### config.mk
export PLATFORM = ihp-sg13g2
export DESIGN_NAME = elevator_scheduler
export DESIGN_NICKNAME = d
export VERILOG_FILES = /design/src/rtl/elevator_pkg.sv /design/src/rtl/floor_request_queue.sv /design/src/rtl/elevator_scheduler.sv
export SDC_FILE = /design/constraint.sdc
export NUM_CORES = 1
export LEC_CHECK = 0
export BUFFER_PORTS_ARGS = -buffer_cell sg13g2_buf_2
export CAP_MARGIN = 20
export CORE_MARGIN = 20
export CORE_UTILIZATION = 59
export CTS_BUF_LIST = sg13g2_buf_2
export CTS_CLUSTER_DIAMETER = 50
export CTS_CLUSTER_SIZE = 7
export DETAILED_ROUTE_END_ITERATION = 7
export PLACE_DENSITY = 0.84
export SLEW_MARGIN = 25
export SYNTH_ARGS = -nofsm -noshare
export SYNTH_HDL_FRONTEND = slang
export SYNTH_SLANG_ARGS = --single-unit
### constraint.sdc
create_clock -name clk -period 1.9 [get_ports clk]
set_input_delay 0.095 -clock clk [delete_from_list [all_inputs] [get_ports clk]]
set_output_delay 0.095 -clock clk [all_outputs]
set_load 0.01 [all_outputs]
### src/rtl/elevator_pkg.sv
// Shared types for the elevator car controller: FSM states and travel direction.
package elevator_pkg;

  typedef enum logic [1:0] {
    IDLE      = 2'd0,
    MOVING    = 2'd1,
    DOOR_OPEN = 2'd2,
    SOS       = 2'd3
  } state_t;

  localparam logic DIR_UP   = 1'b0;
  localparam logic DIR_DOWN = 1'b1;

endpackage

### src/rtl/floor_request_queue.sv
// Pending floor-call set plus the SCAN look-ahead detectors relative to the car position.
import elevator_pkg::*;

module floor_request_queue #(
  parameter int FLOORS = 8,
  parameter int FW     = 3
) (
  input  logic              clk,
  input  logic              reset,
  input  logic [FLOORS-1:0] set_mask,
  input  logic              clr_en,
  input  logic [FW-1:0]     clr_floor,
  input  logic              flush,
  input  logic [FW-1:0]     cur_floor,
  input  logic              dir,
  output logic [FLOORS-1:0] pending,
  output logic              ahead,
  output logic              behind
);

  logic [FLOORS-1:0] pending_r;
  logic [FLOORS-1:0] pending_s;
  logic [FLOORS-1:0] clr_mask_s;
  logic              above_s;
  logic              below_s;

  // Next pending set: a same-edge clear wins over a new call, flush wins over all.
  always_comb begin
    clr_mask_s = '0;
    if (clr_en) begin
      clr_mask_s[clr_floor] = 1'b1;
    end else begin
      clr_mask_s = '0;
    end
    if (flush) begin
      pending_s = '0;
    end else begin
      pending_s = (pending_r | set_mask) & ~clr_mask_s;
    end
  end

  // Pending register.
  always_ff @(posedge clk or posedge reset) begin
    if (reset) begin
      pending_r <= '0;
    end else begin
      pending_r <= pending_s;
    end
  end

  // Any latched call strictly above / strictly below the car.
  always_comb begin
    above_s = 1'b0;
    below_s = 1'b0;
    for (int i = 0; i < FLOORS; i++) begin
      above_s = above_s | (pending_r[i] & (FW'(i) > cur_floor));
      below_s = below_s | (pending_r[i] & (FW'(i) < cur_floor));
    end
  end

  assign ahead   = (dir == DIR_UP) ? above_s : below_s;
  assign behind  = (dir == DIR_UP) ? below_s : above_s;
  assign pending = pending_r;

endmodule

### src/rtl/elevator_scheduler.sv
// SCAN car-motion controller: latches calls, sequences travel and door dwell, halts on SOS.
import elevator_pkg::*;

module elevator_scheduler #(
  parameter  int FLOORS      = 8,
  parameter  int MOVE_CYCLES = 3,
  parameter  int DOOR_CYCLES = 4,
  localparam int FW          = (FLOORS > 1) ? $clog2(FLOORS) : 1
) (
  input  logic              clk,
  input  logic              reset,
  input  logic [FLOORS-1:0] floor_request,
  input  logic              sos_mode,
  output logic [FW-1:0]     current_floor,
  output logic              moving_up,
  output logic              moving_down,
  output logic              door_open,
  output logic [FLOORS-1:0] pending
);

  localparam int MW = (MOVE_CYCLES > 1) ? $clog2(MOVE_CYCLES) : 1;
  localparam int DW = (DOOR_CYCLES > 1) ? $clog2(DOOR_CYCLES) : 1;

  state_t            state_r, state_s;
  logic              dir_r, dir_s;
  logic [FW-1:0]     cur_r, cur_s, next_floor_s;
  logic [MW-1:0]     move_cnt_r, move_cnt_s;
  logic [DW-1:0]     door_cnt_r, door_cnt_s;
  logic [FLOORS-1:0] set_mask_s;
  logic              clr_en_s;
  logic [FW-1:0]     clr_floor_s;
  logic              flush_s;
  logic              ahead_s, behind_s;
  logic [FLOORS-1:0] pending_s;

  floor_request_queue #(.FLOORS(FLOORS), .FW(FW)) u_queue (
    .clk      (clk),
    .reset    (reset),
    .set_mask (set_mask_s),
    .clr_en   (clr_en_s),
    .clr_floor(clr_floor_s),
    .flush    (flush_s),
    .cur_floor(cur_r),
    .dir      (dir_r),
    .pending  (pending_s),
    .ahead    (ahead_s),
    .behind   (behind_s)
  );

  assign next_floor_s = (dir_r == DIR_UP) ? cur_r + FW'(1) : cur_r - FW'(1);

  // Next-state, counter and queue-control decode.
  always_comb begin
    state_s     = state_r;
    dir_s       = dir_r;
    cur_s       = cur_r;
    move_cnt_s  = move_cnt_r;
    door_cnt_s  = door_cnt_r;
    set_mask_s  = floor_request;
    clr_en_s    = 1'b0;
    clr_floor_s = cur_r;
    flush_s     = 1'b0;
    if (sos_mode) begin
      state_s    = SOS;
      flush_s    = 1'b1;
      set_mask_s = '0;
      move_cnt_s = '0;
      door_cnt_s = '0;
    end else begin
      case (state_r)
        IDLE: begin
          if (pending_s[cur_r]) begin
            clr_en_s   = 1'b1;
            state_s    = DOOR_OPEN;
            door_cnt_s = '0;
          end else if (ahead_s) begin
            state_s    = MOVING;
            move_cnt_s = '0;
          end else if (behind_s) begin
            dir_s      = (dir_r == DIR_UP) ? DIR_DOWN : DIR_UP;
            state_s    = MOVING;
            move_cnt_s = '0;
          end else begin
            state_s = IDLE;
          end
        end
        MOVING: begin
          if (move_cnt_r == MW'(MOVE_CYCLES - 1)) begin
            move_cnt_s = '0;
            cur_s      = next_floor_s;
            if (pending_s[next_floor_s]) begin
              clr_en_s    = 1'b1;
              clr_floor_s = next_floor_s;
              state_s     = DOOR_OPEN;
              door_cnt_s  = '0;
            end else begin
              state_s = MOVING;
            end
          end else begin
            move_cnt_s = move_cnt_r + MW'(1);
          end
        end
        DOOR_OPEN: begin
          // A call for the floor being served extends the dwell instead of queueing.
          set_mask_s[cur_r] = 1'b0;
          if (floor_request[cur_r]) begin
            door_cnt_s = '0;
          end else if (door_cnt_r == DW'(DOOR_CYCLES - 1)) begin
            door_cnt_s = '0;
            move_cnt_s = '0;
            if (ahead_s) begin
              state_s = MOVING;
            end else if (behind_s) begin
              dir_s   = (dir_r == DIR_UP) ? DIR_DOWN : DIR_UP;
              state_s = MOVING;
            end else begin
              state_s = IDLE;
            end
          end else begin
            door_cnt_s = door_cnt_r + DW'(1);
          end
        end
        SOS: begin
          state_s = IDLE;
        end
        default: begin
          state_s = IDLE;
        end
      endcase
    end
  end

  // FSM, direction, position and counter registers.
  always_ff @(posedge clk or posedge reset) begin
    if (reset) begin
      state_r    <= IDLE;
      dir_r      <= DIR_UP;
      cur_r      <= '0;
      move_cnt_r <= '0;
      door_cnt_r <= '0;
    end else begin
      state_r    <= state_s;
      dir_r      <= dir_s;
      cur_r      <= cur_s;
      move_cnt_r <= move_cnt_s;
      door_cnt_r <= door_cnt_s;
    end
  end

  assign current_floor = cur_r;
  assign moving_up     = (state_r == MOVING) && (dir_r == DIR_UP);
  assign moving_down   = (state_r == MOVING) && (dir_r == DIR_DOWN);
  assign door_open     = (state_r == DOOR_OPEN);
  assign pending       = pending_s;

endmodule
==> summary.md, run 1 <==
| Metric | Value |
|---|---|
| Run status | `complete, no violations` |
| Netlist area before placement | `roughly 2900 um2` |
| Placed instance count | `between 200 and 250` |
| Buffers plus inverters on the worst setup path | `1` |
| CTS Hold Bufs | `0` |
| Worst setup path startpoint | `current_floor[1]` |
| Post-route DRC violation count | `0` |
| Number of inserted filler cells in the final layout | `220` |
| Setup slack after placement | `approximately 0.32 ns` |
| Yosys top cell by area | `sg13g2_dfrbpq_1` |
| Fraction of final layout cells sized beyond drive strength 1 | `between 10% and 20%` |
| Routed via count | `1764` |
| Number of post-CTS setup repair buffers | `0` |
| Kind of start point of the critical path | `flip-flop` |
| Sequential-to-total area share from yosys stat | `30.6%` |
| Hold path startpoint | `floor_request[7]` |
| Deepest clock path buffer count | `2` |
| Total of flip-flops plus latches after synthesis | `18` |
| WP data required | `1.96 ns` |
| Pwr per Cell Area | `between 500 and 600 nW/um2` |
| CP endpoint kind | `flip-flop` |
| YS warnings | `1` |
| Post-route design area | `roughly 3100 um2` |
| Mean instance size in the synthesized netlist | `between 10 and 15 um2` |
| Maximum number of pins on one net before global-route repair | `9` |
| Detailed-route vias per instance | `between 7 and 8` |
| Worst path cell trace | `nor2b_2 -> a221oi_1 -> nor3_1 -> a221oi_1 -> buf_1 -> o21ai_1 -> a21oi_1` |
| Master of the slowest instance on the critical path | `sg13g2_dfrbpq_1` |
| Classification of the worst setup path | `reg2reg` |
| Global Route Usage Sum | `7.63%` |
| Cells taking the most area after synthesis | `sg13g2_dfrbpq_1 (31%), sg13g2_a21oi_1 (6.6%), sg13g2_a221oi_1 (5.5%), sg13g2_nor2_1 (5.3%), sg13g2_a21o_1 (5.3%)` |
| Final hold slack | `around 0.086 ns` |
| Setup_tns | `0 ns` |
| Achievable Freq | `between 0.6 and 0.7 GHz` |
| CP arrival | `around 1.7 ns` |
| Number of nets still failing antenna checks after routing | `0` |
| Die Outline Area | `approximately 12000 um2` |
| Average detailed-routed wire length per instance | `roughly 27 um` |
| Clock latency at the later pin of the worst-skew pair | `approximately 0.20 ns` |
| Synthesized instance count | `between 200 and 250` |
| RR Startpoint | `current_floor[1]` |
| Iteration-0 DRC Markers | `between 150 and 200` |
| Starting utilization of the core area | `~64%` |
| Worst hold-check path type | `in2reg` |
| Top FF cell, synth | `sg13g2_dfrbpq_1` |
| Number of well taps | `0` |
| Clock skew | `0.0108 ns` |
| First drt pass iteration count | `4` |
| Placed Instance Area | `3080 um2` |
| Highest cell delay on the worst timing path | `0.27 ns` |
| Top post-synthesis cells by count | `sg13g2_a21oi_1 (21), sg13g2_nor2_1 (21), sg13g2_nand2_1 (20)` |
| Most used cell, CP | `sg13g2_a221oi_1` |
| Die X-Extent | `approximately 110 um` |
| IR drop worst, VDD | `5520 uV` |
| Post-route setup slack | `roughly 0.27 ns` |
| Core region area | `4470 um2` |
| Yosys cell types | `29` |
| CTS resizes | `0` |
| Pins over their slew limit | `0` |
| Fin crit share | `85.8%` |
| I/O Pins | `25` |
| RSZ-0062 raised after global routing | `false` |
| Global-route wire length before repair | `approximately 10 mm` |
| Placed wire-length estimate | `approximately 5.3 mm` |
| Clock tree root buffer cell | `sg13g2_buf_2` |
| Number of global-route vias before repair | `about 1700` |
| Routed Wire Length | `6.59 mm` |
| Final Non-Filler Cells | `248` |
| Leakage | `about 0.1 uW` |
| Family with the most delay on the worst path | `compound AO/OA/AOI/OAI gates` |
| CP Max Fanout | `7` |
| Grt total ovfl | `0` |
| Number of clock sinks seen by CTS | `18` |
| Number of antenna repair diodes | `0` |
| Number of maximum-capacitance violations | `0` |
| Final hold violation count | `0` |
| Remaining max-slew budget at the tightest pin | `between 80% and 90%` |
| Initial antenna violation count | `0` |
| Min Clock Period, post-route | `approximately 1.6 ns` |
| CTS HTree Levels | `2` |
| Die Span Y | `about 110 um` |
| Synth-to-Final Area Change | `9.07%` |
| Mapped Nets | `roughly 220` |
| Max-fanout violation count | `0` |
| RePlAce Congestion | `0.537` |
| Area share of the largest cell type after synthesis | `a little under a third` |
| Final Net Count | `259` |
| CTS tree | `built` |
| Post-CTS clock slew at the launch and capture registers of the worst setup and hold paths | `roughly 0.07 ns` |
| Final setup fails | `0` |
| Total CTS buffers | `5` |
| Actual slew at the worst max-slew pin | `between 0.4 and 0.5 ns` |
| Number of rows in the core area | `17` |
| Port-buffer cells | `24` |
final cells by class:
| type | count | area (um2) | area share (%) |
|---|---|---|---|
| Timing Repair Buffer | 38 | 319 | 10.2 |
| Inverter | 12 | 67.1 | 2.14 |
| Sequential cell | 18 | 882 | 28.1 |
| Multi-Input combinational cell | 173 | 1820 | 57.8 |
| Clock inverter | 2 | 10.9 | 0.347 |
| Clock buffer | 5 | 45.4 | 1.44 |
per-layer routing:
metal | up-vias | GRT usage [%] | wire (um)
Metal5 | - | 0 | 17
Metal4 | 4 | 1.11 | 715
Metal3 | 119 | 11.9 | 2890
Metal2 | 800 | 18.4 | 2970
Metal1 | 841 | - | -
cells by family after synthesis:
group	share of synthesized area (%)
compound gates	22.6
xor+xnor	3.02
mux	7.12
flops	30.6
buf+inv	6.30
simple gates	30.3
tightest hold or removal path, stage by stage:
cell             delay [ns]
sg13g2_buf_2           0.06
sg13g2_o21ai_1         0.04
sg13g2_a221oi_1        0.06
placed cells by master, fill, tap and decap left out, types with 2 or more instances in the layout:
cell type | synthesis | final
sg13g2_buf_2 | 1 | 29
sg13g2_nor2_1 | 21 | 21
sg13g2_a21oi_1 | 21 | 21
sg13g2_nand2_1 | 20 | 20
sg13g2_dfrbpq_1 | 18 | 18
sg13g2_o21ai_1 | 14 | 14
sg13g2_buf_1 | 6 | 14
sg13g2_inv_1 | 11 | 13
sg13g2_or2_1 | 12 | 12
sg13g2_a21o_1 | 12 | 12
sg13g2_nand2b_1 | 11 | 11
sg13g2_nand3_1 | 11 | 11
sg13g2_a221oi_1 | 11 | 11
sg13g2_nor3_1 | 7 | 7
sg13g2_xnor2_1 | 6 | 6
sg13g2_mux2_1 | 5 | 5
sg13g2_or3_1 | 4 | 4
sg13g2_nand3b_1 | 4 | 4
sg13g2_mux4_1 | 3 | 3
sg13g2_nor4_1 | 3 | 3
sg13g2_nor2b_2 | 2 | 2
sg13g2_a22oi_1 | 2 | 2
worst paths after layout:
kind / endpoint / slack, ns / cells past startpoint
worst min-delay path: u_queue.pending[7] / 0.09 / 3
worst max register to register: u_queue.pending[0] / 0.27 / 7
worst max-delay path: u_queue.pending[0] / 0.27 / 7
max in group asynchronous: state_r[0] / 1.43 / 3
min in group asynchronous: move_cnt_r[0] / 0.15 / 2
worst min register to register: move_cnt_r[1] / 0.35 / 1
flip-flops by register name (all words and copies together), names as in the netlist:
signal and count:
move_cnt_r 2, u_queue.pending 8, state_r 2, dir_r 1
current_floor 3, door_cnt_r 2
power breakdown:
group,switching [uW],internal (uW)
sequential,96.9,625
clock,92.5,55.7
combinational,579,431
through the flow:
step           total power, uW  util [%]
3_3_place_gp              1670      69.0
4_1_cts                   1860      70.2
2_1_floorplan             1470         -
6_report                  1880      70.2
5_1_grt                   1990      70.2
3_5_place_dp              1720      69.0
Note: power is estimated with default switching activity, not from simulation.
==> run 2, diff against run 1 <==
--- a/config.mk
+++ b/config.mk
@@ -14,7 +14,8 @@
 export CTS_CLUSTER_SIZE = 7
 export DETAILED_ROUTE_END_ITERATION = 7
-export PLACE_DENSITY = 0.84
+export PLACE_DENSITY = 0.85
 export SLEW_MARGIN = 25
 export SYNTH_ARGS = -nofsm -noshare
 export SYNTH_HDL_FRONTEND = slang
+export SYNTH_HIERARCHICAL = 1
 export SYNTH_SLANG_ARGS = --single-unit
==> constraint.sdc (replaced) <==
create_clock -name clk -period 1.9 [get_ports clk]
set_input_delay 0.095 -clock clk [delete_from_list [all_inputs] [get_ports clk]]
set_output_delay 0.095 -clock clk [all_outputs]
set_load 0.005 [all_outputs]
==> summary.md, run 2 <==
| Metric | Value |
|---|---|
| Run status | `complete, no violations` |
| Max-fanout violation count | `0` |
| Pins over their slew limit | `0` |
| Commonest cells after routing, fill and taps aside | `sg13g2_buf_2 (29), sg13g2_a21oi_1 (25), sg13g2_o21ai_1 (20), sg13g2_nand2_1 (20), sg13g2_dfrbpq_1 (18)` |
| Classification of the worst setup path | `reg2reg` |
| RePlAce Congestion | `around 0.60` |
| Final hold violation count | `0` |
| Routed Wire Length | `roughly 6 mm` |
| Cells taking the most area after synthesis | `sg13g2_dfrbpq_1 (32%), sg13g2_a21oi_1 (8.4%), sg13g2_mux4_1 (7.0%), sg13g2_o21ai_1 (6.7%), sg13g2_nand2_1 (5.3%)` |
| Combinational power share | `46.5%` |
| Top FF cell, synth | `sg13g2_dfrbpq_1` |
| Worst hold-check path type | `in2reg` |
| CP endpoint kind | `flip-flop` |
| First drt pass iteration count | `4` |
| Worst path cell trace | `buf_1 -> buf_1 -> o21ai_1 -> a221oi_1 -> a22oi_1 -> nand2b_1 -> or4_1 -> a21oi_1 -> xor2_1` |
| Dominant combinational cell family by area after synthesis | `simple AND/OR/NAND/NOR gates` |
| Clock skew | `just under 0.009 ns` |
| Remaining max-slew budget at the tightest pin | `around 84%` |
| Die Span Y | `between 100 and 150 um` |
| Total of flip-flops plus latches after synthesis | `18` |
| Fraction of final layout cells sized beyond drive strength 1 | `between 15 and 20%` |
| Portion of netlist area occupied by mux cells | `between 10% and 20%` |
| Kind of start point of the critical path | `flip-flop` |
| Post-synthesis compound-gate area fraction | `about a fifth` |
| Starting utilization of the core area | `62.9%` |
| CTS tree | `built` |
| Placed wire-length estimate | `between 4 and 5 mm` |
| Initial antenna violation count | `0` |
| Leading cell type in the layout, fill and taps excluded | `sg13g2_buf_2` |
| Global Route Usage Sum | `under 10%` |
| Yosys cell types | `30` |
| Number of inserted filler cells in the final layout | `roughly 230` |
| Sw Share | `33.6%` |
| Post-route design area | `between 2000 and 3000 um2` |
| Number of instances on the worst hold path | `3` |
| Sequential-to-total area share from yosys stat | `roughly a third` |
| CTS HTree Levels | `2` |
| Number of rows in the core area | `17` |
| Master of the slowest instance on the critical path | `sg13g2_dfrbpq_1` |
| Post-route setup slack | `around 0.16 ns` |
| Detailed-route vias per instance | `approximately 6.8` |
| CTS resizes | `0` |
| Leading cell type by number of instances after synthesis | `sg13g2_a21oi_1` |
| Die Outline Area | `around 12000 um2` |
| Number of clock sinks seen by CTS | `18` |
| Netlist area before placement | `between 2000 and 3000 um2` |
| Number of antenna repair diodes | `0` |
| Grt total ovfl | `0` |
| Area taken by multi-input logic gates | `1600 um2` |
| Cell-internal power | `~1100 uW` |
| RSZ-0062 raised after global routing | `false` |
| Number of nets still failing antenna checks after routing | `0` |
| Max FFs per register | `8` |
| Maximum number of pins on one net before global-route repair | `9` |
| Share of the synthesized netlist area taken by xor and xnor gates | `4.28%` |
| Mean instance size in the synthesized netlist | `about 15 um2` |
| Most used cell, CP | `sg13g2_buf_1` |
| Final Net Count | `232` |
| CTS Hold Bufs | `0` |
| Number of post-CTS setup repair buffers | `0` |
| Placed instance count | `approximately 210` |
| Final hold slack | `approximately 0.18 ns` |
| Fin crit share | `91.8%` |
| Final setup fails | `0` |
| Iteration-0 DRC Markers | `approximately 190` |
| Post-route DRC violation count | `0` |
| Mapped Nets | `between 150 and 200` |
| Core region area | `roughly 4300 um2` |
| Actual slew at the worst max-slew pin | `a little under 0.4 ns` |
| CP Max Fanout | `7` |
| Portion of total power attributed to sequential cells | `roughly 45%` |
| Setup_tns | `0 ns` |
| Leakage | `slightly above 0.1 uW` |
| Average detailed-routed wire length per instance | `27.2 um` |
| Pwr per Cell Area | `approximately 550 nW/um2` |
| Cells on worst reg2reg path | `9` |
| Post-CTS clock slew at the launch and capture registers of the worst setup and hold paths | `~0.060 ns` |
| Min Clock Period, post-route | `~1.7 ns` |
| YS warnings | `4` |
| Synth-to-Final Area Change | `7.09%` |
| Achievable Freq | `between 0.5 and 0.6 GHz` |
| Sequential Area | `slightly below 900 um2` |
| Setup slack after placement | `0.247 ns` |
| Final Non-Filler Cells | `221` |
| Yosys top cell by area | `sg13g2_dfrbpq_1` |
| Clock latency at the later pin of the worst-skew pair | `~0.20 ns` |
| I/O Pins | `25` |
| Number of maximum-capacitance violations | `0` |
| Global-route wire length before repair | `between 9 and 10 mm` |
| Clock network fraction of design power | `under 10%` |
| Routed via count | `between 1000 and 1500` |
| Number of global-route vias before repair | `1478` |
| IR drop worst, VDD | `just under 3000 uV` |
| Die X-Extent | `roughly 110 um` |
| Clock tree root buffer cell | `sg13g2_buf_2` |
| Deepest clock path buffer count | `2` |
| Total CTS buffers | `5` |
| CP arrival | `around 1.8 ns` |
| Synthesized instance count | `approximately 190` |
| Number of well taps | `0` |
| Port-buffer cells | `24` |
| WP data required | `between 1.5 and 2 ns` |
| Top post-synthesis cells by count | `sg13g2_a21oi_1 (25), sg13g2_nand2_1 (20), sg13g2_o21ai_1 (20)` |
| Placed Instance Area | `2850 um2` |
| Basic-gate share of the synthesized area counting and, or, nand and nor cells | `22.3%` |
| Area share of the largest cell type after synthesis | `about a third` |
| Power spent charging and discharging nets | `around 530 uW` |
| Highest cell delay on the worst timing path | `approximately 0.24 ns` |
==> run 2: cell count changes after synthesis, moves of 7 or more <==
cell / previous run / this run
sg13g2_and2_1: 1 / 8
sg13g2_or2_1: 12 / 1
sg13g2_a21o_1: 12 / 5
sg13g2_nand3_1: 11 / 1
sg13g2_a221oi_1: 11 / 2
sg13g2_nor2_1: 21 / 14
==> run 2: final cells by class <==
cell class	count	share of cell area [%]
clock inverters	2	0.375
multi-input cells	148	55.0
flip-flops and latches	18	30.3
inverters	12	2.25
repair buffers	36	10.5
clock buffers	5	1.56
==> run 2: cell families (layout without fill, tap and decap cells) <==
logic type             after synthesis  after routing
AND/OR/NAND/NOR                     71             71
XOR/XNOR                             8              8
multiplexers                        12             12
AO/OA/AOI/OAI                       57             57
flip-flops                          18             18
buffers and inverters               19             55
==> run 2: path summary, 6_finish.rpt <==
| path | startpoint | endpoint | slack [ns] |
|---|---|---|---|
| worst max register to register | current_floor[0] | dir_r | 0.16 |
| worst max-delay path | current_floor[0] | dir_r | 0.16 |
| max in group asynchronous | reset | door_cnt_r[0] | 1.44 |
| worst min register to register | move_cnt_r[0] | move_cnt_r[1] | 0.32 |
| worst min-delay path | sos_mode | current_floor[0] | 0.18 |
| min in group asynchronous | reset | current_floor[0] | 0.23 |
==> run 2: critical path: cells and delay by family, from the launching register on <==
family	cells	cell delay, ns
compound gates	4	0.55
xor+xnor	1	0.11
buf+inv	2	0.43
flops	1	0.24
simple gates	2	0.29
==> run 2: routing by layer <==
layer   track usage (%)  wire length, um  vias up
Metal3             10.5             2380       65
Metal2             22.1             3260      697
Metal4            0.302              364        0
Metal5                0                0        -
Metal1                -                -      730
==> run 2: metrics by stage <==
step	total power [uW]	util [%]
after global routing	1680	67.3
final	1590	67.3
after detailed placement	1430	66.0
after CTS	1580	67.3
after global placement	1400	66.0
after floorplan	1340	-
==> run 2: power by group through the flow <==
stage                     sequential (uW)  combinational (uW)  clock, uW
final                                 709                 739        140
after global routing                  720                 803        157
after CTS                             707                 729        143
after detailed placement              715                 718          0
after global placement                708                 688          0
after floorplan                       698                 639          0
==> run 3, diff against run 2 <==
MAX_ROUTING_LAYER = Metal4   (was not set)
==> summary.md, run 3 (synthesized netlist as in run 2, its figures left out) <==
| Metric | Value |
|---|---|
| Run status | `complete, no violations` |
| Port-buffer cells | `24` |
| Die Outline Area | `roughly 12000 um2` |
| Leakage | `slightly above 0.1 uW` |
| Die Span Y | `roughly 110 um` |
| Portion of total power attributed to sequential cells | `roughly 45%` |
| IR drop worst, VDD | `2940 uV` |
| Combinational power share | `between 40% and 50%` |
| RSZ-0062 raised after global routing | `false` |
| Overall power of the completed layout | `roughly 1600 uW` |
| CP endpoint kind | `flip-flop` |
| Maximum number of pins on one net before global-route repair | `9` |
| CP Max Fanout | `7` |
| Number of rows in the core area | `17` |
| Number of well taps | `0` |
| Setup slack after placement | `between 0.2 and 0.25 ns` |
| CTS tree | `built` |
| Number of post-CTS setup repair buffers | `0` |
| Routed Wire Length | `between 5 and 6 mm` |
| CP arrival | `between 1.5 and 2 ns` |
| Final hold violation count | `0` |
| Post-route setup slack | `~0.17 ns` |
| WP data required | `~2.0 ns` |
| Clock network fraction of design power | `under 10%` |
| First drt pass iteration count | `4` |
| Clock tree root buffer cell | `sg13g2_buf_2` |
| Initial antenna violation count | `0` |
| Detailed-route vias per instance | `6.75` |
| Sw Share | `33.6%` |
| Leading cell type in the layout, fill and taps excluded | `sg13g2_buf_2` |
| Kind of start point of the critical path | `flip-flop` |
| Average detailed-routed wire length per instance | `between 20 and 30 um` |
| Routed via count | `1492` |
| CTS HTree Levels | `2` |
| Max FFs per register | `8` |
| Die X-Extent | `108 um` |
| Global Route Usage Sum | `11.0%` |
| Achievable Freq | `around 0.58 GHz` |
| Power spent charging and discharging nets | `534 uW` |
| Setup_tns | `0 ns` |
| Actual slew at the worst max-slew pin | `0.384 ns` |
| I/O Pins | `25` |
| Starting utilization of the core area | `62.9%` |
| Final Net Count | `232` |
| Pins over their slew limit | `0` |
| Number of global-route vias before repair | `about 1500` |
| Iteration-0 DRC Markers | `218` |
| Global-route wire length before repair | `approximately 9.7 mm` |
| Fin crit share | `between 90% and 100%` |
| Commonest cells after routing, fill and taps aside | `sg13g2_buf_2 (29), sg13g2_a21oi_1 (25), sg13g2_o21ai_1 (20), sg13g2_nand2_1 (20), sg13g2_dfrbpq_1 (18)` |
| CTS Hold Bufs | `0` |
| Placed wire-length estimate | `4.72 mm` |
| Min Clock Period, post-route | `roughly 1.7 ns` |
| Number of maximum-capacitance violations | `0` |
| Core region area | `around 4300 um2` |
| CTS resizes | `0` |
| Final setup fails | `0` |
| Deepest clock path buffer count | `2` |
| Post-route DRC violation count | `0` |
| Number of antenna repair diodes | `0` |
| Cell-internal power | `1050 uW` |
| Max-fanout violation count | `0` |
| Grt total ovfl | `0` |
| Pwr per Cell Area | `546 nW/um2` |
| Synth-to-Final Area Change | `7.09%` |
| Classification of the worst setup path | `reg2reg` |
| Fin util | `around 67%` |
| Fraction of final layout cells sized beyond drive strength 1 | `15.4%` |
| Final hold slack | `roughly 0.17 ns` |
| RePlAce Congestion | `0.758` |
| Number of nets still failing antenna checks after routing | `0` |
| Clock latency at the later pin of the worst-skew pair | `around 0.2 ns` |
| Number of clock sinks seen by CTS | `18` |
| Total CTS buffers | `5` |
| Remaining max-slew budget at the tightest pin | `84.7%` |
| Clock skew | `0.0109 ns` |
| Post-CTS clock slew at the launch and capture registers of the worst setup and hold paths | `about 0.060 ns` |
| Worst hold-check path type | `in2reg` |
-- run 3: cell counts in the layout (fill, tap and decap cells not counted) --
Identical to the previous run, type by type.
-- run 3: path summary, 6_finish.rpt --
kind / startpoint / to / slack, ns / depth (start not counted)
min reg2reg: move_cnt_r[0] / move_cnt_r[1] / 0.32 / 2
max: current_floor[0] / dir_r / 0.17 / 9
max reg2reg: current_floor[0] / dir_r / 0.17 / 9
min: sos_mode / current_floor[0] / 0.17 / 3
max in group asynchronous: reset / current_floor[2] / 1.44 / 3
min in group asynchronous: reset / current_floor[0] / 0.23 / 2
-- run 3: worst max-delay path, cell delays in order, from the launching register on --
cell and delay (ns):
sg13g2_dfrbpq_1 0.25, sg13g2_buf_1 0.24, sg13g2_buf_1 0.19, sg13g2_o21ai_1 0.08, sg13g2_a221oi_1 0.23, sg13g2_a22oi_1 0.14
sg13g2_nand2b_1 0.12, sg13g2_or4_1 0.17, sg13g2_a21oi_1 0.09, sg13g2_xor2_1 0.11
-- run 3: layer usage --
metal	track usage [%]	vias to the layer above	wire length (um)
Metal1	-	730	-
Metal2	22.2	693	3280
Metal3	10.6	69	2360
Metal4	0.302	0	351
Metal5	-	-	0
-- run 3: layout make-up --
| class | count | area (um2) |
|---|---|---|
| Clock inverter | 2 | 10.9 |
| Inverter | 12 | 65.3 |
| Sequential cell | 18 | 882 |
| Fill cell | 229 | 1410 |
| Clock buffer | 5 | 45.4 |
| Multi-Input combinational cell | 148 | 1600 |
| Timing Repair Buffer | 36 | 305 |
-- run 3: power groups by stage --
stage | registers [uW] | clock network, uW | logic (uW)
2_1_floorplan | 698 | 0 | 639
3_3_place_gp | 708 | 0 | 688
3_5_place_dp | 715 | 0 | 718
4_1_cts | 707 | 143 | 729
5_1_grt | 720 | 159 | 803
6_report | 709 | 140 | 740
-- run 3: stage by stage --
stage               std cells  instance area (um2)
CTS                       221                 2910
floorplan                 185                 2710
detailed placement        214                 2850
finish                    221                 2910
global route              221                 2910
global placement          214                 2850
